This run uses the ASAP7 PDK with modified .lib files. The gates' delay, capacitance and power values were changed, so the results differ from those of the original ASAP7. The other PDK files (.lef, .gds, wire RC) are unchanged.

File: config.mk
export PLATFORM = asap7
export DESIGN_NAME = add_sub_serial
export DESIGN_NICKNAME = d
export VERILOG_FILES = /design/src/rtl/add_sub_serial.sv
export SDC_FILE = /design/constraint.sdc
export NUM_CORES = 1
export LEC_CHECK = 0
export BUFFER_PORTS_ARGS = -buffer_cell BUFx4_ASAP7_75t_R
export CAP_MARGIN = 20
export CORE_MARGIN = 1
export CORE_UTILIZATION = 50
export CORNER = TC
export DETAILED_ROUTE_END_ITERATION = 10
export GPL_TIMING_DRIVEN = 0
export PLACE_DENSITY = 0.76
export SYNTH_ARGS = -nofsm -noshare
export SYNTH_HDL_FRONTEND = slang
export SYNTH_SLANG_ARGS = --single-unit
export TC_NLDM_LIB_FILES = /design/modified/asap7sc7p5t_AO_RVT_TT_nldm_211120.lib /design/modified/asap7sc7p5t_INVBUF_RVT_TT_nldm_220122.lib /design/modified/asap7sc7p5t_OA_RVT_TT_nldm_211120.lib /design/modified/asap7sc7p5t_SIMPLE_RVT_TT_nldm_211120.lib /design/modified/asap7sc7p5t_SEQ_RVT_TT_nldm_220123.lib
File: constraint.sdc
# times in ps, capacitances in fF
create_clock -name clk -period 663 [get_ports clk]
set_clock_uncertainty 20 [all_clocks]
set_input_delay 132.6 -clock clk [delete_from_list [all_inputs] [get_ports clk]]
set_output_delay 132.6 -clock clk [all_outputs]
set_load 5 [all_outputs]
File: src/rtl/add_sub_serial.sv
// ---------------------------------------------------------------------------
// add_sub_serial
//
// Multi-cycle two's-complement adder/subtractor. A WIDTH-bit operation is
// processed DIGIT bits per clock through a single DIGIT-bit full-adder chain,
// least significant digit first. Subtraction is done as A + ~B + 1: the
// inverted B is latched at start and the initial carry is set to 1.
//
// Optional feature (compile-time macro ADD_SUB_SAT_EN):
//   defined     - on signed overflow SUM saturates to the largest positive
//                 (0111..1) or most negative (1000..0) value.
//   not defined - SUM wraps modulo 2^WIDTH.
//   COUT and OVF are reported identically in both builds.
//
// Ports:
//   clk    in   1      rising-edge clock
//   rst    in   1      synchronous, active-high reset (highest priority)
//   start  in   1      operation request, only sampled while busy=0
//   A      in   WIDTH  operand A, latched at start
//   B      in   WIDTH  operand B, latched at start
//   A_S    in   1      mode, latched at start: 1 = A-B, 0 = A+B
//   busy   out  1      high while an operation is in RUN or DONE
//   done   out  1      one-cycle pulse; SUM/COUT/OVF valid from this cycle on
//   SUM    out  WIDTH  result, held until the next done or reset
//   COUT   out  1      carry out of MSB (for subtract: 1 = no borrow)
//   OVF    out  1      signed overflow
// ---------------------------------------------------------------------------
module add_sub_serial #(
    parameter int WIDTH = 16,
    parameter int DIGIT = 4
) (
    input  logic             clk,
    input  logic             rst,
    input  logic             start,
    input  logic [WIDTH-1:0] A,
    input  logic [WIDTH-1:0] B,
    input  logic             A_S,
    output logic             busy,
    output logic             done,
    output logic [WIDTH-1:0] SUM,
    output logic             COUT,
    output logic             OVF
);

    localparam int NDIG  = WIDTH / DIGIT;
    // Counter and bit-index widths never collapse to zero bits when NDIG=1.
    localparam int CNT_W = (NDIG > 1) ? $clog2(NDIG) : 1;
    localparam int IDX_W = (WIDTH > 1) ? $clog2(WIDTH) : 1;
    localparam logic [CNT_W-1:0] LAST_DIG = CNT_W'(NDIG - 1);

    typedef enum logic [1:0] {
        ST_IDLE = 2'd0,
        ST_RUN  = 2'd1,
        ST_DONE = 2'd2
    } state_t;

    state_t           state_r;
    logic [WIDTH-1:0] a_r;        // latched A
    logic [WIDTH-1:0] b_r;        // latched B, already inverted for subtract
    logic [WIDTH-1:0] res_r;      // digits produced so far
    logic [CNT_W-1:0] cnt_r;      // index of the digit being processed
    logic             carry_r;    // carry into the current digit

    logic [IDX_W-1:0] bit_idx_s;  // LSB position of the current digit
    logic [DIGIT-1:0] a_dig_s;
    logic [DIGIT-1:0] b_dig_s;
    logic [DIGIT-1:0] sum_dig_s;
    logic [DIGIT:0]   chain_s;    // chain_s[i] = carry into bit i of the digit
    logic [WIDTH-1:0] res_full_s; // complete result including the current digit
    logic [WIDTH-1:0] sum_next_s; // value loaded into SUM on the last digit
    logic             ovf_next_s;

    // One-bit full adder, returns {carry_out, sum}.
    function automatic logic [1:0] full_add(input logic x, input logic y, input logic ci);
        full_add = {(x & y) | (x & ci) | (y & ci), x ^ y ^ ci};
    endfunction

    // Digit slice selection, ripple chain, and final result / overflow forming.
    always_comb begin
        bit_idx_s  = IDX_W'(cnt_r) * IDX_W'(DIGIT);
        a_dig_s    = a_r[bit_idx_s +: DIGIT];
        b_dig_s    = b_r[bit_idx_s +: DIGIT];
        chain_s    = '0;
        sum_dig_s  = '0;
        chain_s[0] = carry_r;
        for (int i = 0; i < DIGIT; i++) begin
            {chain_s[i+1], sum_dig_s[i]} = full_add(a_dig_s[i], b_dig_s[i], chain_s[i]);
        end
        res_full_s = res_r;
        res_full_s[bit_idx_s +: DIGIT] = sum_dig_s;
        // Only meaningful on the last digit: carry into MSB vs carry out of MSB.
        ovf_next_s = chain_s[DIGIT-1] ^ chain_s[DIGIT];
`ifdef ADD_SUB_SAT_EN
        // Overflow with a negative-looking result means the true value was
        // too large positive, and vice versa.
        if (ovf_next_s) begin
            if (res_full_s[WIDTH-1]) begin
                sum_next_s = {1'b0, {(WIDTH-1){1'b1}}};
            end else begin
                sum_next_s = {1'b1, {(WIDTH-1){1'b0}}};
            end
        end else begin
            sum_next_s = res_full_s;
        end
`else
        sum_next_s = res_full_s;
`endif
    end

    // Control FSM with operand latching, digit accumulation and output registers.
    always_ff @(posedge clk) begin
        if (rst) begin
            state_r <= ST_IDLE;
            a_r     <= '0;
            b_r     <= '0;
            res_r   <= '0;
            cnt_r   <= '0;
            carry_r <= 1'b0;
            busy    <= 1'b0;
            done    <= 1'b0;
            SUM     <= '0;
            COUT    <= 1'b0;
            OVF     <= 1'b0;
        end else begin
            case (state_r)
                ST_IDLE: begin
                    done <= 1'b0;
                    busy <= 1'b0;
                    if (start) begin
                        a_r     <= A;
                        b_r     <= B ^ {WIDTH{A_S}};
                        carry_r <= A_S;
                        cnt_r   <= '0;
                        busy    <= 1'b1;
                        state_r <= ST_RUN;
                    end
                end
                ST_RUN: begin
                    res_r[bit_idx_s +: DIGIT] <= sum_dig_s;
                    carry_r <= chain_s[DIGIT];
                    if (cnt_r == LAST_DIG) begin
                        // Outputs are loaded on this edge so they are valid
                        // in the DONE cycle together with the done pulse.
                        SUM     <= sum_next_s;
                        COUT    <= chain_s[DIGIT];
                        OVF     <= ovf_next_s;
                        done    <= 1'b1;
                        cnt_r   <= '0;
                        state_r <= ST_DONE;
                    end else begin
                        cnt_r <= cnt_r + CNT_W'(1);
                    end
                end
                ST_DONE: begin
                    // start is deliberately ignored here.
                    done    <= 1'b0;
                    busy    <= 1'b0;
                    state_r <= ST_IDLE;
                end
                default: begin
                    done    <= 1'b0;
                    busy    <= 1'b0;
                    state_r <= ST_IDLE;
                end
            endcase
        end
    end

endmodule

File: asap7_excerpts/config.mk
# From asap7/config.mk (excerpt)
# The design's config.mk overrides what is set with ?=.
export DONT_USE_CELLS          = *x1p*_ASAP7* *xp*_ASAP7*
export DONT_USE_CELLS          += SDF* ICG*
export IO_PLACER_H             ?= M4
export IO_PLACER_V             ?= M5
export MIN_ROUTING_LAYER       ?= M2
export MIN_CLK_ROUTING_LAYER   ?= M4
export MAX_ROUTING_LAYER       ?= M7
File: asap7_excerpts/tech.lef
# From asap7/lef/asap7_tech_1x_201209.lef (excerpt)
LAYER M2
  TYPE ROUTING ;
  DIRECTION HORIZONTAL ;
  WIDTH 0.018 ;
  PITCH 0.045 0.036 ;
END M2
LAYER M3
  TYPE ROUTING ;
  DIRECTION VERTICAL ;
  PITCH 0.036 ;
  WIDTH 0.018 ;
END M3
LAYER M4
  TYPE ROUTING ;
  DIRECTION HORIZONTAL ;
  PITCH 0.048 ;
  WIDTH 0.024 ;
END M4
LAYER M5
  TYPE ROUTING ;
  DIRECTION VERTICAL ;
  PITCH 0.048 ;
  WIDTH 0.024 ;
END M5
LAYER M6
  TYPE ROUTING ;
  DIRECTION HORIZONTAL ;
  PITCH 0.064 ;
  WIDTH 0.032 ;
END M6
LAYER M7
  TYPE ROUTING ;
  DIRECTION VERTICAL ;
  PITCH 0.064 ;
  WIDTH 0.032 ;
  TYPE ROUTING ;
  DIRECTION VERTICAL ;
END M7
# From asap7/lef/asap7sc7p5t_28_R_1x_220121a.lef (excerpt)
SITE asap7sc7p5t
  CLASS CORE ;
  SIZE 0.054 BY 0.270 ;
END asap7sc7p5t
File: asap7_excerpts/setRC.tcl
# From asap7/setRC.tcl (excerpt)
# Resistance in kohm and capacitance in fF, per um of wire. Final timing uses extracted values instead.
set_layer_rc -layer M2 -resistance 4.62311E-02 -capacitance 1.84542E-01
set_layer_rc -layer M3 -resistance 3.63251E-02 -capacitance 1.53955E-01
set_layer_rc -layer M4 -resistance 2.03083E-02 -capacitance 1.89434E-01
set_layer_rc -layer M5 -resistance 1.93005E-02 -capacitance 1.71593E-01
set_layer_rc -layer M6 -resistance 1.18619E-02 -capacitance 1.76146E-01
set_layer_rc -layer M7 -resistance 1.25311E-02 -capacitance 1.47030E-01
set_wire_rc -signal -resistance 3.23151E-02 -capacitance 1.73323E-01
set_wire_rc -clock -resistance 5.13971E-02 -capacitance 1.44549E-01
File: asap7_excerpts/modified/cells.lib
/* modified .lib (not the original values) */
/* Excerpt of the modified library that the flow read. It holds, for a selection of cell families,
   the type with the most instances after synthesis of run 1. Some cells of the worst setup path
   after synthesis of run 1 are included. Some of that path's arcs have their delay table, with only
   the index points near the path's slews and loads. Of an arc's conditions, only those that set its
   delay on the path are kept. The other tables are samples, cut to their first index points. All
   files have the units and conditions of the first. Everything else is left out. */
/* /design/modified/asap7sc7p5t_AO_RVT_TT_nldm_211120.lib (modified) */
library (asap7sc7p5t_AO_RVT_TT_nldm_211120) {
  delay_model : table_lookup;
  capacitive_load_unit (1,ff);
  leakage_power_unit : "1pW";
  time_unit : "1ps";
  voltage_unit : "1V";
  nom_voltage : 0.7;
  lu_table_template (delay_template_7x7_x1) {
    variable_1 : input_net_transition;
    variable_2 : total_output_net_capacitance;
  }
  cell (AO21x1_ASAP7_75t_R) {
    area : 0.08748;
    leakage_power () {
      value : 148.026;
    }
    pin (Y) {
      direction : output;
      function : "(A1 * A2) + (B)";
      timing () {
        related_pin : "B";
        timing_sense : positive_unate;
        timing_type : combinational;
        when : "(!A1 * A2)";
        cell_fall (delay_template_7x7_x1) {
          index_1 ("10, 20, 40");
          index_2 ("0.72, 1.44, 2.88, 5.76");
          values ( \
            "23.3819, 26.6165, 32.1958, 42.4542", \
            "26.0944, 29.3075, 34.896, 45.162", \
            "30.6782, 33.9996, 39.679, 49.9968" \
          );
        }
      }
    }
    pin (A1) {
      direction : input;
      capacitance : 0.722832;
    }
    pin (A2) {
      direction : input;
      capacitance : 0.741026;
    }
    pin (B) {
      direction : input;
      capacitance : 0.741958;
    }
  }
}
/* /design/modified/asap7sc7p5t_INVBUF_RVT_TT_nldm_220122.lib (modified) */
library (asap7sc7p5t_INVBUF_RVT_TT_nldm_211120) {
  lu_table_template (delay_template_7x7_x1) {
    variable_1 : input_net_transition;
    variable_2 : total_output_net_capacitance;
  }
  cell (BUFx2_ASAP7_75t_R) {
    area : 0.0729;
    leakage_power () {
      value : 276.945;
    }
    pin (Y) {
      direction : output;
      function : "A";
      timing () {
        related_pin : "A";
        timing_sense : positive_unate;
        timing_type : combinational;
        cell_rise (delay_template_7x7_x1) {
          index_1 ("40, 80, 160");
          index_2 ("5.76, 11.52, 23.04");
          values ( \
            "50.8584, 66.6874, 97.9484", \
            "61.1226, 77.0366, 108.372", \
            "74.935, 90.8869, 122.255" \
          );
        }
      }
    }
    pin (A) {
      direction : input;
      capacitance : 0.68922;
    }
  }
  cell (INVx1_ASAP7_75t_R) {
    area : 0.04374;
    leakage_power () {
      value : 60.3674;
    }
    pin (Y) {
      direction : output;
      function : "!A";
      timing () {
        related_pin : "A";
        timing_sense : negative_unate;
        timing_type : combinational;
        cell_rise (delay_template_7x7_x1) {
          index_1 ("40, 80");
          index_2 ("0.72, 1.44, 2.88");
          values ( \
            "15.2192, 20.0776, 27.389", \
            "20.4513, 27.2796, 37.5785" \
          );
        }
      }
    }
    pin (A) {
      direction : input;
      capacitance : 0.595131;
    }
  }
}
/* /design/modified/asap7sc7p5t_OA_RVT_TT_nldm_211120.lib (modified) */
library (asap7sc7p5t_OA_RVT_TT_nldm_211120) {
  lu_table_template (delay_template_7x7_x1) {
    variable_1 : input_net_transition;
    variable_2 : total_output_net_capacitance;
  }
  power_lut_template (power_template_7x7_x1) {
    variable_1 : input_transition_time;
    variable_2 : total_output_net_capacitance;
  }
  cell (OA211x2_ASAP7_75t_R) {
    area : 0.11664;
    leakage_power () {
      value : 331.152;
    }
    pin (Y) {
      direction : output;
      function : "(A1 * B * C) + (A2 * B * C)";
      timing () {
        related_pin : "A1";
        timing_sense : positive_unate;
        timing_type : combinational;
        cell_rise (delay_template_7x7_x1) {
          index_1 ("80, 160, 320");
          index_2 ("1.44, 2.88");
          values ( \
            "63.3784, 69.383", \
            "79.1288, 85.3051", \
            "98.4705, 105.404" \
          );
        }
      }
      internal_power () {
        related_pin : "C";
        when : "(!A1 * A2 * B)";
        rise_power (power_template_7x7_x1) {
          index_1 ("5, 10, 20");
          index_2 ("1.44, 2.88, 5.76");
          values ( \
            "0.140487, 0.145102, 0.150998", \
            "0.139016, 0.143734, 0.150035", \
            "0.137968, 0.142324, 0.148247" \
          );
        }
      }
    }
    pin (A1) {
      direction : input;
      capacitance : 0.566187;
    }
    pin (A2) {
      direction : input;
      capacitance : 0.599613;
    }
    pin (B) {
      direction : input;
      capacitance : 0.456822;
    }
    pin (C) {
      direction : input;
      capacitance : 0.469167;
    }
  }
}
/* /design/modified/asap7sc7p5t_SIMPLE_RVT_TT_nldm_211120.lib (modified) */
library (asap7sc7p5t_SIMPLE_RVT_TT_nldm_211120) {
  lu_table_template (delay_template_7x7_x1) {
    variable_1 : input_net_transition;
    variable_2 : total_output_net_capacitance;
  }
  power_lut_template (power_template_7x7_x1) {
    variable_1 : input_transition_time;
    variable_2 : total_output_net_capacitance;
  }
  cell (AND2x2_ASAP7_75t_R) {
    area : 0.08748;
    leakage_power () {
      value : 200.713;
    }
    pin (Y) {
      direction : output;
      function : "(A * B)";
      timing () {
        related_pin : "A";
        timing_sense : positive_unate;
        timing_type : combinational;
        cell_rise (delay_template_7x7_x1) {
          index_1 ("5, 10, 20");
          index_2 ("1.44, 2.88");
          values ( \
            "21.1913, 25.099", \
            "22.5123, 26.4082", \
            "25.0299, 28.9191" \
          );
        }
      }
    }
    pin (A) {
      direction : input;
      capacitance : 0.45916;
    }
    pin (B) {
      direction : input;
      capacitance : 0.500006;
    }
  }
  cell (FAx1_ASAP7_75t_R) {
    area : 0.20412;
    leakage_power () {
      value : 320.405;
    }
    pin (CON) {
      direction : output;
      function : "(!A * !B) + (!A * !CI) + (!B * !CI)";
      timing () {
        related_pin : "B";
        timing_sense : negative_unate;
        timing_type : combinational;
        when : "(A * !CI)";
        cell_fall (delay_template_7x7_x1) {
          index_1 ("40, 80");
          index_2 ("1.44, 2.88");
          values ( \
            "38.1937, 48.7477", \
            "49.962, 63.5921" \
          );
        }
      }
    }
    pin (SN) {
      direction : output;
      function : "(A * B * !CI) + (A * !B * CI) + (!A * B * CI) + (!A * !B * !CI)";
    }
    pin (A) {
      direction : input;
      capacitance : 2.17408;
    }
    pin (B) {
      direction : input;
      capacitance : 2.37608;
    }
    pin (CI) {
      direction : input;
      capacitance : 1.77841;
    }
  }
  cell (NAND2x1_ASAP7_75t_R) {
    area : 0.08748;
    leakage_power () {
      value : 174.26;
    }
    pin (Y) {
      direction : output;
      function : "(!A) + (!B)";
      timing () {
        related_pin : "A";
        timing_sense : negative_unate;
        timing_type : combinational;
        cell_fall (delay_template_7x7_x1) {
          index_1 ("20, 40, 80, 160");
          index_2 ("0.72, 1.44, 2.88");
          values ( \
            "13.615, 16.8204, 22.5123", \
            "16.9247, 20.8756, 27.5291", \
            "20.8451, 26.2565, 34.7715", \
            "24.4402, 32.112, 44.0577" \
          );
        }
      }
      internal_power () {
        related_pin : "B";
        rise_power (power_template_7x7_x1) {
          index_1 ("5, 10");
          index_2 ("0.72, 1.44, 2.88");
          values ( \
            "0.178383, 0.185479, 0.191227", \
            "0.171366, 0.176925, 0.183356" \
          );
        }
      }
    }
    pin (A) {
      direction : input;
      capacitance : 1.00999;
    }
    pin (B) {
      direction : input;
      capacitance : 1.01014;
    }
  }
  cell (NOR2x1_ASAP7_75t_R) {
    area : 0.08748;
    leakage_power () {
      value : 146.892;
    }
    pin (Y) {
      direction : output;
      function : "(!A * !B)";
      timing () {
        related_pin : "A";
        timing_sense : negative_unate;
        timing_type : combinational;
        cell_rise (delay_template_7x7_x1) {
          index_1 ("5, 10");
          index_2 ("0.72, 1.44");
          values ( \
            "8.16661, 10.6354", \
            "9.48967, 11.9779" \
          );
        }
      }
    }
    pin (A) {
      direction : input;
      capacitance : 1.13154;
    }
    pin (B) {
      direction : input;
      capacitance : 1.14941;
    }
  }
  cell (OR2x2_ASAP7_75t_R) {
    area : 0.08748;
    leakage_power () {
      value : 313.889;
    }
    pin (Y) {
      direction : output;
      function : "(A) + (B)";
      timing () {
        related_pin : "A";
        timing_sense : positive_unate;
        timing_type : combinational;
        cell_rise (delay_template_7x7_x1) {
          index_1 ("5, 10, 20");
          index_2 ("1.44, 2.88, 5.76");
          values ( \
            "20.746, 24.5289, 31.296", \
            "22.7241, 26.5249, 33.2951", \
            "26.4999, 30.2516, 37.0191" \
          );
        }
      }
    }
    pin (A) {
      direction : input;
      capacitance : 0.689135;
    }
    pin (B) {
      direction : input;
      capacitance : 0.708239;
    }
  }
  cell (XOR2x2_ASAP7_75t_R) {
    area : 0.16038;
    leakage_power () {
      value : 457.053;
    }
    pin (Y) {
      direction : output;
      function : "(A * !B) + (!A * B)";
      timing () {
        related_pin : "A";
        timing_sense : positive_unate;
        timing_type : combinational;
        when : "!B";
        cell_rise (delay_template_7x7_x1) {
          index_1 ("5, 10");
          index_2 ("1.44, 2.88");
          values ( \
            "28.8926, 33.7927", \
            "30.4057, 35.3024" \
          );
        }
      }
    }
    pin (A) {
      direction : input;
      capacitance : 1.19709;
    }
    pin (B) {
      direction : input;
      capacitance : 1.26364;
    }
  }
}
/* /design/modified/asap7sc7p5t_SEQ_RVT_TT_nldm_220123.lib (modified) */
library (asap7sc7p5t_SEQ_RVT_TT_nldm_220123) {
  lu_table_template (delay_template_7x7) {
    variable_1 : input_net_transition;
    variable_2 : total_output_net_capacitance;
  }
  power_lut_template (passive_power_template_7x1) {
    variable_1 : input_transition_time;
  }
  cell (DFFHQNx1_ASAP7_75t_R) {
    area : 0.2916;
    leakage_power () {
      value : 542.179;
    }
    pin (QN) {
      direction : output;
      function : "IQN";
      timing () {
        related_pin : "CLK";
        timing_sense : non_unate;
        timing_type : rising_edge;
        cell_rise (delay_template_7x7) {
          index_1 ("5, 10");
          index_2 ("5.76, 11.52");
          values ( \
            "113.884, 150.754", \
            "116.584, 153.455" \
          );
        }
      }
    }
    pin (CLK) {
      direction : input;
      capacitance : 0.555441;
      internal_power () {
        when : "(!D * !QN)";
        fall_power (passive_power_template_7x1) {
          index_1 ("5, 10");
          values ( \
            "0.309872, 0.308019" \
          );
        }
      }
    }
    pin (D) {
      direction : input;
      capacitance : 0.653822;
    }
    ff (IQN,IQNN) {
      clocked_on : "CLK";
      next_state : "!D";
    }
  }
}
(results with the modified .lib)
=== The excerpt's cells in the synthesized netlist of run 1 ===
{| class="wikitable"
|+ Cells by type
! library cell !! number !! area (µm²)
|-
| DFFHQNx1 || 69 || 20.120
|-
| NAND2x1 || 69 || 6.036
|-
| OA211x2 || 64 || 7.465
|-
| INVx1 || 33 || 1.443
|-
| XOR2x2 || 16 || 2.566
|-
| AO21x1 || 14 || 1.225
|-
| BUFx2 || 13 || 0.948
|-
| AND2x2 || 10 || 0.875
|-
| OR2x2 || 9 || 0.787
|-
| FAx1 || 4 || 0.816
|-
| NOR2x1 || 1 || 0.087
|-
| other types (15) || 47 || 5.540
|-
| total || 349 || 47.910
|}

=== Slew, load and delay along the worst setup path after synthesis of run 1 ===
No wires, ideal clock.

* Path type: register to register
* Clock arrival at the launching flip-flop: 0.0 ps

{| class="wikitable"
|+ Arc by arc
! library cell !! pins !! edge in and out !! input slew (ps) !! fanout !! load (fF) !! arc delay (ps)
|-
| DFFHQNx1 || CLK->QN || rise->rise || 0.0 || 9 || 5.91 || 112.1
|-
| BUFx2 || A->Y || rise->rise || 96.7 || 10 || 7.09 || 67.7
|-
| NAND2x1 || A->Y || rise->fall || 49.8 || 1 || 0.45 || 16.3
|-
| OA211x2 || B->Y || fall->fall || 17.8 || 1 || 0.74 || 53.2
|-
| AO21x1 || B->Y || fall->fall || 18.7 || 1 || 2.38 || 32.6
|-
| FAx1 || B->CON || fall->rise || 22.3 || 1 || 0.60 || 30.6
|-
| INVx1 || A->Y || rise->fall || 42.1 || 1 || 2.38 || 21.9
|-
| FAx1 || B->CON || fall->rise || 24.6 || 1 || 2.38 || 49.1
|-
| FAx1 || B->CON || rise->fall || 75.2 || 2 || 1.68 || 50.8
|-
| INVx1 || A->Y || fall->rise || 57.6 || 1 || 2.17 || 27.6
|-
| FAx1 || A->SN || rise->rise || 32.2 || 4 || 2.69 || 94.3
|-
| OA211x2 || A1->Y || rise->rise || 105.2 || 1 || 0.65 || 65.0
|}

* Data arrival time: 621.3 ps
* Required time: 609.4 ps
* Path slack: -11.8 ps

(results with the modified .lib)
==> summary.md, run 1 <==
| Metric | Value |
|---|---|
| Status | complete, no violations |
| Register clock-pin slew on the reported worst setup and hold paths | around 53 ps |
| RSZ-0062 raised after global routing | false |
| Die Area | about 140 um2 |
| Worst hold slack | ~22 ps |
| Slew @ Worst Pin | ~160 ps |
| Crit path required time | 720 ps |
| Worst Setup End Kind | register |
| Syn_nets | just under 400 |
| Pre-CTS WS | -65.4 ps |
| Setup ws final | 17.7 ps |
| Slew Viols, Final | 0 |
| RR Startpoint | cnt_r[0]$_SDFFE_PP0P_ |
| Final hold vios | 0 |
| Compound-cell area share of the yosys netlist | 0.222 |
| Worst slew margin | 0.511 |
| Global-route wire length before repair | 1.40 mm |
| Final Non-Filler Cells | 492 |
| Placed Instances | between 400 and 500 |
| Seq/Total Area, Yosys | 0.420 |
| Cts hold-fix bufs | 0 |
| #FFs+latches synth | between 60 and 70 |
| DR vias/cell | roughly 6.4 |
| Largest net degree at the start of global routing | 15 |
| Dpl hpwl | 647 um |
| Die W | about 12 um |
| DR WL M3 | about 400 um |
| I/O pin total | 56 |
| Ys async rst share | 0 |
| R2R setup slack | 18 ps |
| Largest family of logic cells by synthesized area | compound AO/OA/AOI/OAI gates |
| DRT M2 WL | 326 um |
| Drc violations | 0 |
| Final antenna-violating net count | 0 |
| Setup crit start | cnt_r[0]$_SDFFE_PP0P_ |
| Core Util, Final | 0.623 |
| Initial core utilization | 0.522 |
| Total CTS buffers | 9 |
| Vias in the first global route | 3136 |
| Pwr Density | between 3000 and 4000 nW/um2 |
| Die H | 11.8 um |
| Synth warn | 1 |
| Routed WL per cell | ~1.7 um |
| Routed wire length | ~860 um |
| Pre-antenna DRT Iters | 4 |
| CP Launch Type | register |
| Clock Tree Buf Depth | 2 |
| Mapped Cells | around 350 |
| Diode count | 0 |
| Max_cap viols | 0 |
| Yosys cell types | 26 |
| Highest clock rate | ~1.5 GHz |
| Crit path kind | reg2reg |
| Post-synthesis xor/xnor area fraction | 0.0569 |
| Core Area | around 92 um2 |
| Min-Delay Path Depth | 2 |
| Synth area leaders | DFFHQNx1 42%, OA211x2 16%, NAND2x1 13% |
| Worst Hold End | SUM[14]$_SDFFE_PP0P_ |
| Top cell type's share of synthesized area | 0.420 |
| Final Setup Violations | 0 |
| H-tree Lvls | 3 |
| Port bufs | 53 |
| Worst hold path startpoint | rst |
| Clock sinks | between 60 and 70 |
| CTS Root Buffer Type | BUFx2 |
| Mapped Area | between 40 and 50 um2 |
| GPL Wtd Cong | approximately 0.57 |
| DR WL M4 | roughly 80 um |
| Aggregate global routing overflow | 0 |
| Layout Nets | about 460 |
| Via count | between 3000 and 4000 |
| Peak VDD IR | 0.00102 V |
| Skew-Pair Late Insertion Delay | a little under 100 ps |
| Avg Inst Size Synth | approximately 0.14 um2 |
| Area grow syn2layout | 19.4% |
| Min Clock Period, post-route | 645 ps |
| RR Endpoint | res_r[3]$_SDFFE_PP0P_ |
| Worst Path Arrival | 703 ps |
| Worst Hold Class | in2reg |
| Area leader, netlist | DFFHQNx1 |
| Worst R2R Path Depth | 11 |
| Synth cell count leaders | 69 x DFFHQNx1, 69 x NAND2x1, 64 x OA211x2, 33 x INVx1, 16 x XOR2x2 |
| Share of cells above drive strength 1 | 0.507 |
| Initial DRC Count | 70 |
| Simple logic cell fraction of the synthesized area | 0.188 |
| Period utilisation layout | 0.973 |
| P_leak | ~110 nW |
| Synth Flop Type | DFFHQNx1 |
| Worst-path fanout max | 10 |
| Gr usage total | 0.0784 |
| # rows | 35 |
| CTS tree | done |
| Adder-cell share of the synthesized area | 0.0170 |
[critical path, cell delays in order, from the launching register on]
cell      delay, ps
DFFHQNx2        138
BUFx6f           53
OA211x2          52
AO21x1           33
FAx1             31
INVx1            22
FAx1             44
FAx1             45
INVx1            25
FAx1             71
BUFx3            43
OA211x2          42
[flip-flops by register name, summed over array words and instances, names as in the netlist]
register,flops
SUM,16
carry_r,1
cnt_r,2
COUT,1
b_r,16
done,1
state_r,2
OVF,1
res_r,12
a_r,16
busy,1
[through the flow]
stage / power, mW / area (um2) / setup TNS [ps]
global route: 0.196 / 57.2 / 0
finish: 0.189 / 57.2 / 0
CTS: 0.188 / 56.8 / 0
detailed placement: 0.127 / 55.4 / -332
floorplan: 0.117 / 47.9 / 0
global placement: 0.126 / 55.4 / -328
[power by group]
part	internal, mW	switching, mW
sequential	0.0705	0.00539
combinational	0.0218	0.0282
clock	0.0130	0.0497
total	0.105	0.0833
[layer usage]
layer	track usage	share of wire
M2	0.170	0.38
M3	0.155	0.48
M6	0	0
M5	0.0307	0.042
M4	0.0285	0.094
M7	0	0
[kinds of logic after synthesis]
logic type / count (synthesis)
simple gates: 101
compound gates: 95
flops: 69
buf+inv: 63
xor+xnor: 17
fa+ha+maj: 4
[worst max path at each step]
stage                                   endpoint
after floorplan           res_r[11]$_SDFFE_PP0P_
after global placement    res_r[11]$_SDFFE_PP0P_
after detailed placement   res_r[7]$_SDFFE_PP0P_
after CTS                       OVF$_SDFFE_PP0P_
after global routing      res_r[11]$_SDFFE_PP0P_
final                      res_r[3]$_SDFFE_PP0P_
[layout by cell type, fill, tap and decap left out, drive strengths merged]
| master | synthesis | layout |
|---|---|---|
| AND2 | 10 | 10 |
| AND4 | 3 | 3 |
| AO21 | 14 | 14 |
| AOI21 | 4 | 4 |
| BUF | 28 | 96 |
| DFFHQN | 69 | 69 |
| FA | 4 | 4 |
| INV | 35 | 40 |
| NAND2 | 69 | 69 |
| NOR2 | 1 | 1 |
| OA21 | 7 | 7 |
| OA211 | 64 | 64 |
| OA22 | 1 | 1 |
| OAI21 | 4 | 4 |
| OAI22 | 1 | 1 |
| OR2 | 10 | 10 |
| OR3 | 5 | 5 |
| OR4 | 3 | 3 |
| XNOR2 | 1 | 1 |
| XOR2 | 16 | 16 |
[area by class of cell]
| type | count | area [um2] |
|---|---|---|
| clock inverters | 5 | 0.394 |
| well taps | 70 | 2.04 |
| fillers | 494 | 34.6 |
| inverters | 35 | 1.68 |
| repair buffers | 60 | 5.99 |
| clock buffers | 10 | 0.831 |
| multi-input cells | 217 | 23.2 |
| plain buffers | 26 | 2.95 |
| flip-flops and latches | 69 | 20.1 |
[timing repair]
item,in CTS,in global routing
pin swaps,2,4
setup endpoints to repair,9,5
cloned,0,1
setup buffers,3,3
resized for setup,3,5
Power figures use the tool's default switching activity.
==> run 2: changes to the inputs <==
--- a/config.mk
+++ b/config.mk
@@ -12,7 +12,7 @@
 export CORNER = TC
 export DETAILED_ROUTE_END_ITERATION = 10
 export GPL_TIMING_DRIVEN = 0
-export PLACE_DENSITY = 0.76
+export PLACE_DENSITY_LB_ADDON = 0.15
 export SYNTH_ARGS = -nofsm -noshare
 export SYNTH_HDL_FRONTEND = slang
 export SYNTH_SLANG_ARGS = --single-unit
(results with the modified .lib)
==> summary.md, run 2 (synthesized netlist as in run 1, its figures left out) <==
| Metric | Value |
|---|---|
| Status | complete, no violations |
| Initial core utilization | 0.522 |
| CP max-delay cell | DFFHQNx2 |
| Worst R2R Path Depth | 11 |
| Pre-antenna DRT Iters | 3 |
| DR vias/cell | roughly 6.3 |
| RR Endpoint | res_r[3]$_SDFFE_PP0P_ |
| Vias in the first global route | 3126 |
| CP Launch Type | register |
| Core Util, Final | 0.627 |
| RR Startpoint | cnt_r[0]$_SDFFE_PP0P_ |
| RSZ-0062 raised after global routing | true |
| Largest net degree at the start of global routing | 15 |
| Critical Path End | res_r[3]$_SDFFE_PP0P_ |
| Worst Hold Class | in2reg |
| Total CTS buffers | 9 |
| Tot Pwr | about 0.20 mW |
| Via count | 3125 |
| DR WL M3 | approximately 420 um |
| Crit path required time | a little over 700 ps |
| Die Area | 139 um2 |
| CP cell instances | BUFx6f, OA211x2, AO21x1, FAx1, INVx1, FAx1, FAx1, INVx1, FAx1, BUFx3, OA211x2 |
| Highest clock rate | ~1.5 GHz |
| Share of cells above drive strength 1 | 0.514 |
| Peak VDD IR | roughly 0.0013 V |
| CTS Root Buffer Type | BUFx2 |
| # rows | 35 |
| Final antenna-violating net count | 0 |
| Worst Setup End Kind | register |
| Slew @ Worst Pin | 159 ps |
| Routed wire length | ~850 um |
| Die W | between 10 and 15 um |
| Pwr Density | 3400 nW/um2 |
| Final hold vios | 0 |
| Die H | between 10 and 15 um |
| Aggregate global routing overflow | 0 |
| CP top delay family | adder cells |
| Global-route wire length before repair | around 1.4 mm |
| Max incr delay on CP | 141 ps |
| Clock sinks | between 60 and 70 |
| Commonest non-fill, non-tap cells in the layout | 69 x NAND2x1, 67 x DFFHQNx1, 64 x OA211x2 |
| Initial DRC Count | 82 |
| DR WL M4 | 70 um |
| Fin area | ~58 um2 |
| Max_cap viols | 0 |
| GPL Wtd Cong | 0.569 |
| DRT M2 WL | between 300 and 400 um |
| R2R setup slack | 12 ps |
| Drc violations | 0 |
| Levels on crit path | 11 |
| I/O pin total | 56 |
| Gr usage total | 0.0773 |
| Min-Delay Path Depth | 2 |
| Worst Path Arrival | ~700 ps |
| Crit path kind | reg2reg |
| Port bufs | 53 |
| Core Area | approximately 90 um2 |
| Worst hold slack | 16.6 ps |
| Area grow syn2layout | 20.3% |
| Setup crit start | cnt_r[0]$_SDFFE_PP0P_ |
| CTS tree | done |
| Worst slew margin | 0.502 |
| Skew-Pair Late Insertion Delay | around 100 ps |
| P_leak | approximately 110 nW |
| Clock Tree Buf Depth | 2 |
| Worst-path fanout max | 10 |
| H-tree Lvls | 3 |
| CP most frequent cell | FAx1 |
| Slew Viols, Final | 0 |
| CP Buf/Inv Count | 4 |
| Dpl hpwl | about 630 um |
| Final Setup Violations | 0 |
| Largest regs | SUM (16), a_r (16), b_r (16) |
| Period utilisation layout | 0.982 |
| Layout Nets | between 400 and 500 |
| Setup TNS | 0 ps |
| Register clock-pin slew on the reported worst setup and hold paths | between 50 and 60 ps |
| Most common cell after layout, fill and taps aside | NAND2x1 |
| Routed WL per cell | between 1.5 and 2 um |
| Post-DP Area | 55.4 um2 |
| Min Clock Period, post-route | about 650 ps |
| Diode count | 0 |
run 2: changes by cell type in the layout (fill, tap and decap cells not counted):
cell and delta:
BUFx3 +4, INVx6 +3, BUFx2 -1, BUFx8 -1, INVx1 -1, INVx4 -1
INVx5 +1
run 2: through the flow:
step	std cells	setup slack [ps]
global route	496	-11.5
finish	496	12.0
CTS	492	1.85
detailed placement	472	-70.9
floorplan	349	8.52
global placement	472	-67.1
run 2: power breakdown:
part           switching (mW)  leakage (nW)  total, mW  internal, mW
Clock                  0.0564          2.30     0.0696        0.0131
Combinational          0.0281          74.6     0.0502        0.0220
Sequential            0.00537          36.6     0.0760        0.0706
Total                  0.0899           113      0.196         0.106
run 2: metal layers:
metal	vias up	track usage	share of wire
M3	131	0.155	0.49
M5	0	0.0283	0.040
M6	0	0	0
M1	1301	-	-
M7	-	0	0
M2	1655	0.166	0.38
M4	38	0.0291	0.082
run 2: layout make-up:
cell class	instances	area, um2
Fill cell	521	34.2
Tap cell	70	2.04
Timing Repair Buffer	62	6.18
Multi-Input combinational cell	217	23.2
Sequential cell	69	20.1
Buffer	27	3.03
Clock buffer	9	0.656
Inverter	35	1.68
Clock inverter	7	0.714
run 2: what timing repair did:
item | CTS | global route
gates resized for setup | 3 | 5
setup buffers | 5 | 3
pin swaps | 2 | 5
hold buffers | 0 | 0
gates cloned | 0 | 1
endpoints found under the setup margin | 10 | 9
run 2: how the worst min path moves through the flow:
stage                                     from                    end  slack, ps
final                                      rst  cnt_r[1]$_SDFFE_PP0P_         17
after global routing                       rst  cnt_r[1]$_SDFFE_PP0P_          9
after CTS                                  rst  cnt_r[1]$_SDFFE_PP0P_         14
after detailed placement  SUM[12]$_SDFFE_PP0P_   SUM[12]$_SDFFE_PP0P_         63
after global placement    SUM[12]$_SDFFE_PP0P_   SUM[12]$_SDFFE_PP0P_         62
after floorplan           SUM[12]$_SDFFE_PP0P_   SUM[12]$_SDFFE_PP0P_         60
==> run 3: changes to the inputs <==
--- a/config.mk
+++ b/config.mk
@@ -12,7 +12,8 @@
 export CORNER = TC
 export DETAILED_ROUTE_END_ITERATION = 10
 export GPL_TIMING_DRIVEN = 0
-export PLACE_DENSITY_LB_ADDON = 0.15
+export PLACE_DENSITY = 0.76
+export REMOVE_ABC_BUFFERS = 1
 export SYNTH_ARGS = -nofsm -noshare
 export SYNTH_HDL_FRONTEND = slang
 export SYNTH_SLANG_ARGS = --single-unit
(results with the modified .lib)
==> summary.md, run 3 (synthesized netlist as in run 1, its figures left out) <==
| Metric | Value |
|---|---|
| Final antenna-violating net count | 0 |
| Sw Share | 0.442 |
| Core Area | roughly 92 um2 |
| Crit path required time | just over 700 ps |
| P_leak | 106 nW |
| Worst Path Arrival | around 700 ps |
| Highest clock rate | 1.56 GHz |
| Drc violations | 0 |
| Aggregate global routing overflow | 0 |
| Post-DP Area | between 50 and 60 um2 |
| Status | complete, no violations |
| Final Non-Filler Cells | 474 |
| Via count | 2990 |
| Area grow syn2layout | 15.6% |
| Slew Viols, Final | 0 |
| Worst Setup End Kind | register |
| Die Area | between 100 and 150 um2 |
| M4 Use GR | 0.0346 |
| Skew-Pair Late Insertion Delay | between 90 and 100 ps |
| Clock sinks | 69 |
| DR WL M4 | about 77 um |
| Gr usage total | 0.0697 |
| Min Clock Period, post-route | ~640 ps |
| Final Setup Violations | 0 |
| Tot Pwr | approximately 0.19 mW |
| RSZ-0062 raised after global routing | false |
| RR Endpoint | OVF$_SDFFE_PP0P_ |
| Largest regs | SUM (16), a_r (16), b_r (16) |
| Pint | around 0.11 mW |
| I/O pin total | between 50 and 60 |
| Worst hold path startpoint | rst |
| M3 usage | 0.127 |
| DR WL M3 | 342 um |
| Min-Delay Path Depth | 2 |
| Worst slew margin | 0.103 |
| Psw | about 0.084 mW |
| M2 Use GR | 0.156 |
| Routed WL per cell | about 1.6 um |
| # rows | 35 |
| Setup crit start | cnt_r[0]$_SDFFE_PP0P_ |
| DR vias/cell | 6.31 |
| DRT M2 WL | around 300 um |
| Pre-CTS WS | -145 ps |
| Period utilisation layout | 0.966 |
| CTS tree | done |
| H-tree Lvls | 3 |
| Commonest non-fill, non-tap cells in the layout | 69 x NAND2x1, 67 x DFFHQNx1, 64 x OA211x2 |
| Crit path kind | reg2reg |
| Clock Tree Buf Depth | 2 |
| RR Startpoint | cnt_r[0]$_SDFFE_PP0P_ |
| Die H | around 12 um |
| Layer with the highest usage | M2 |
| Share of cells above drive strength 1 | 0.490 |
| Worst-path fanout max | 8 |
| Slew @ Worst Pin | 287 ps |
| Initial core utilization | 0.522 |
| Worst R2R Path Depth | 13 |
| CP Launch Type | register |
| Layout Nets | about 440 |
| Peak VDD IR | roughly 0.00097 V |
| Setup ws final | 22.5 ps |
| Final hold vios | 0 |
| Placed Instances | about 450 |
| Most common cell after layout, fill and taps aside | NAND2x1 |
| CTS Root Buffer Type | BUFx2 |
| Largest net degree at the start of global routing | 65 |
| Initial DRC Count | 130 |
| GPL Wtd Cong | 0.523 |
| Routed wire length | 745 um |
| R2R setup slack | around 22 ps |
| Pwr Density | approximately 3400 nW/um2 |
| Die W | 11.8 um |
| Clk pwr share | 0.351 |
| Dpl hpwl | about 530 um |
| Fin area | 55.4 um2 |
| Max_cap viols | 0 |
| Critical Path End | OVF$_SDFFE_PP0P_ |
| Worst Hold Class | in2reg |
| Vias in the first global route | 2877 |
| Pre-antenna DRT Iters | 4 |
| Global-route wire length before repair | between 1 and 1.5 mm |
| Sequential share of power | 0.401 |
| Port bufs | 55 |
| Total CTS buffers | 9 |
| Register clock-pin slew on the reported worst setup and hold paths | 58 ps |
| Diode count | 0 |
| Cts hold-fix bufs | 0 |
| Comb power frac | 0.247 |
==> run 3: cell count changes in the layout (fill, tap and decap cells not counted), moves of 2 or more <==
cell    before  now
BUFx6f       8    2
BUFx2       20    9
INVx6        3    1
BUFx3       15    9
BUFx4       53   55
==> run 3: cell type report <==
| class | instances | area, um2 |
|---|---|---|
| tap | 70 | 2.04 |
| fill | 489 | 36.5 |
| sequential | 69 | 20.1 |
| inverter | 35 | 1.69 |
| timing repair buffer | 67 | 6.95 |
| multi-input combinational | 217 | 23.2 |
| clock buffer | 10 | 0.831 |
| clock inverter | 6 | 0.539 |
==> run 3: metrics by stage <==
stage | TNS, ps | utilization | hold WS [ps]
2_1_floorplan | -765 | - | 60.2
3_3_place_gp | -1999 | 0.573 | 62.8
5_1_grt | 0 | 0.603 | 18.8
4_1_cts | 0 | 0.598 | 25.1
3_5_place_dp | -1148 | 0.578 | 63.9
6_report | 0 | 0.603 | 27.9
==> run 3: layer usage <==
layer,vias up,part of all wire
M7,-,0
M6,0,0
M5,0,0.038
M4,29,0.10
M3,127,0.46
M2,1577,0.40
M1,1257,-
==> run 3: what timing repair did <==
action                     in CTS  in global routing
setup endpoints to repair      14                  4
pin swaps                       2                  2
setup buffers                   5                  5
gates resized for setup         4                  2
==> run 3: worst min-delay path by stage <==
stage	to	slack, ps
floorplan	SUM[12]$_SDFFE_PP0P_	60
global placement	SUM[12]$_SDFFE_PP0P_	63
detailed placement	SUM[12]$_SDFFE_PP0P_	64
CTS	cnt_r[1]$_SDFFE_PP0P_	25
global route	cnt_r[1]$_SDFFE_PP0P_	19
finish	cnt_r[1]$_SDFFE_PP0P_	28
==> run 3: critical path, cell delays in order, from the launching register on <==
cell and delay [ps]:
DFFHQNx2 122, BUFx6f 44, NAND2x1 20, OA211x2 42, AO21x1 28, FAx1 30
INVx1 23, FAx1 37, FAx1 47, INVx1 25, FAx1 48, XNOR2x2 61
NAND2x1 14, OA211x2 51
==> run 3: power groups by stage <==
| stage | registers (mW) | logic, mW | clock network, mW |
|---|---|---|---|
| after floorplan | 0.0796 | 0.0345 | 0 |
| after global placement | 0.0803 | 0.0430 | 0 |
| after detailed placement | 0.0796 | 0.0443 | 0 |
| after CTS | 0.0762 | 0.0463 | 0.0675 |
| after global routing | 0.0767 | 0.0496 | 0.0717 |
| final | 0.0761 | 0.0470 | 0.0667 |
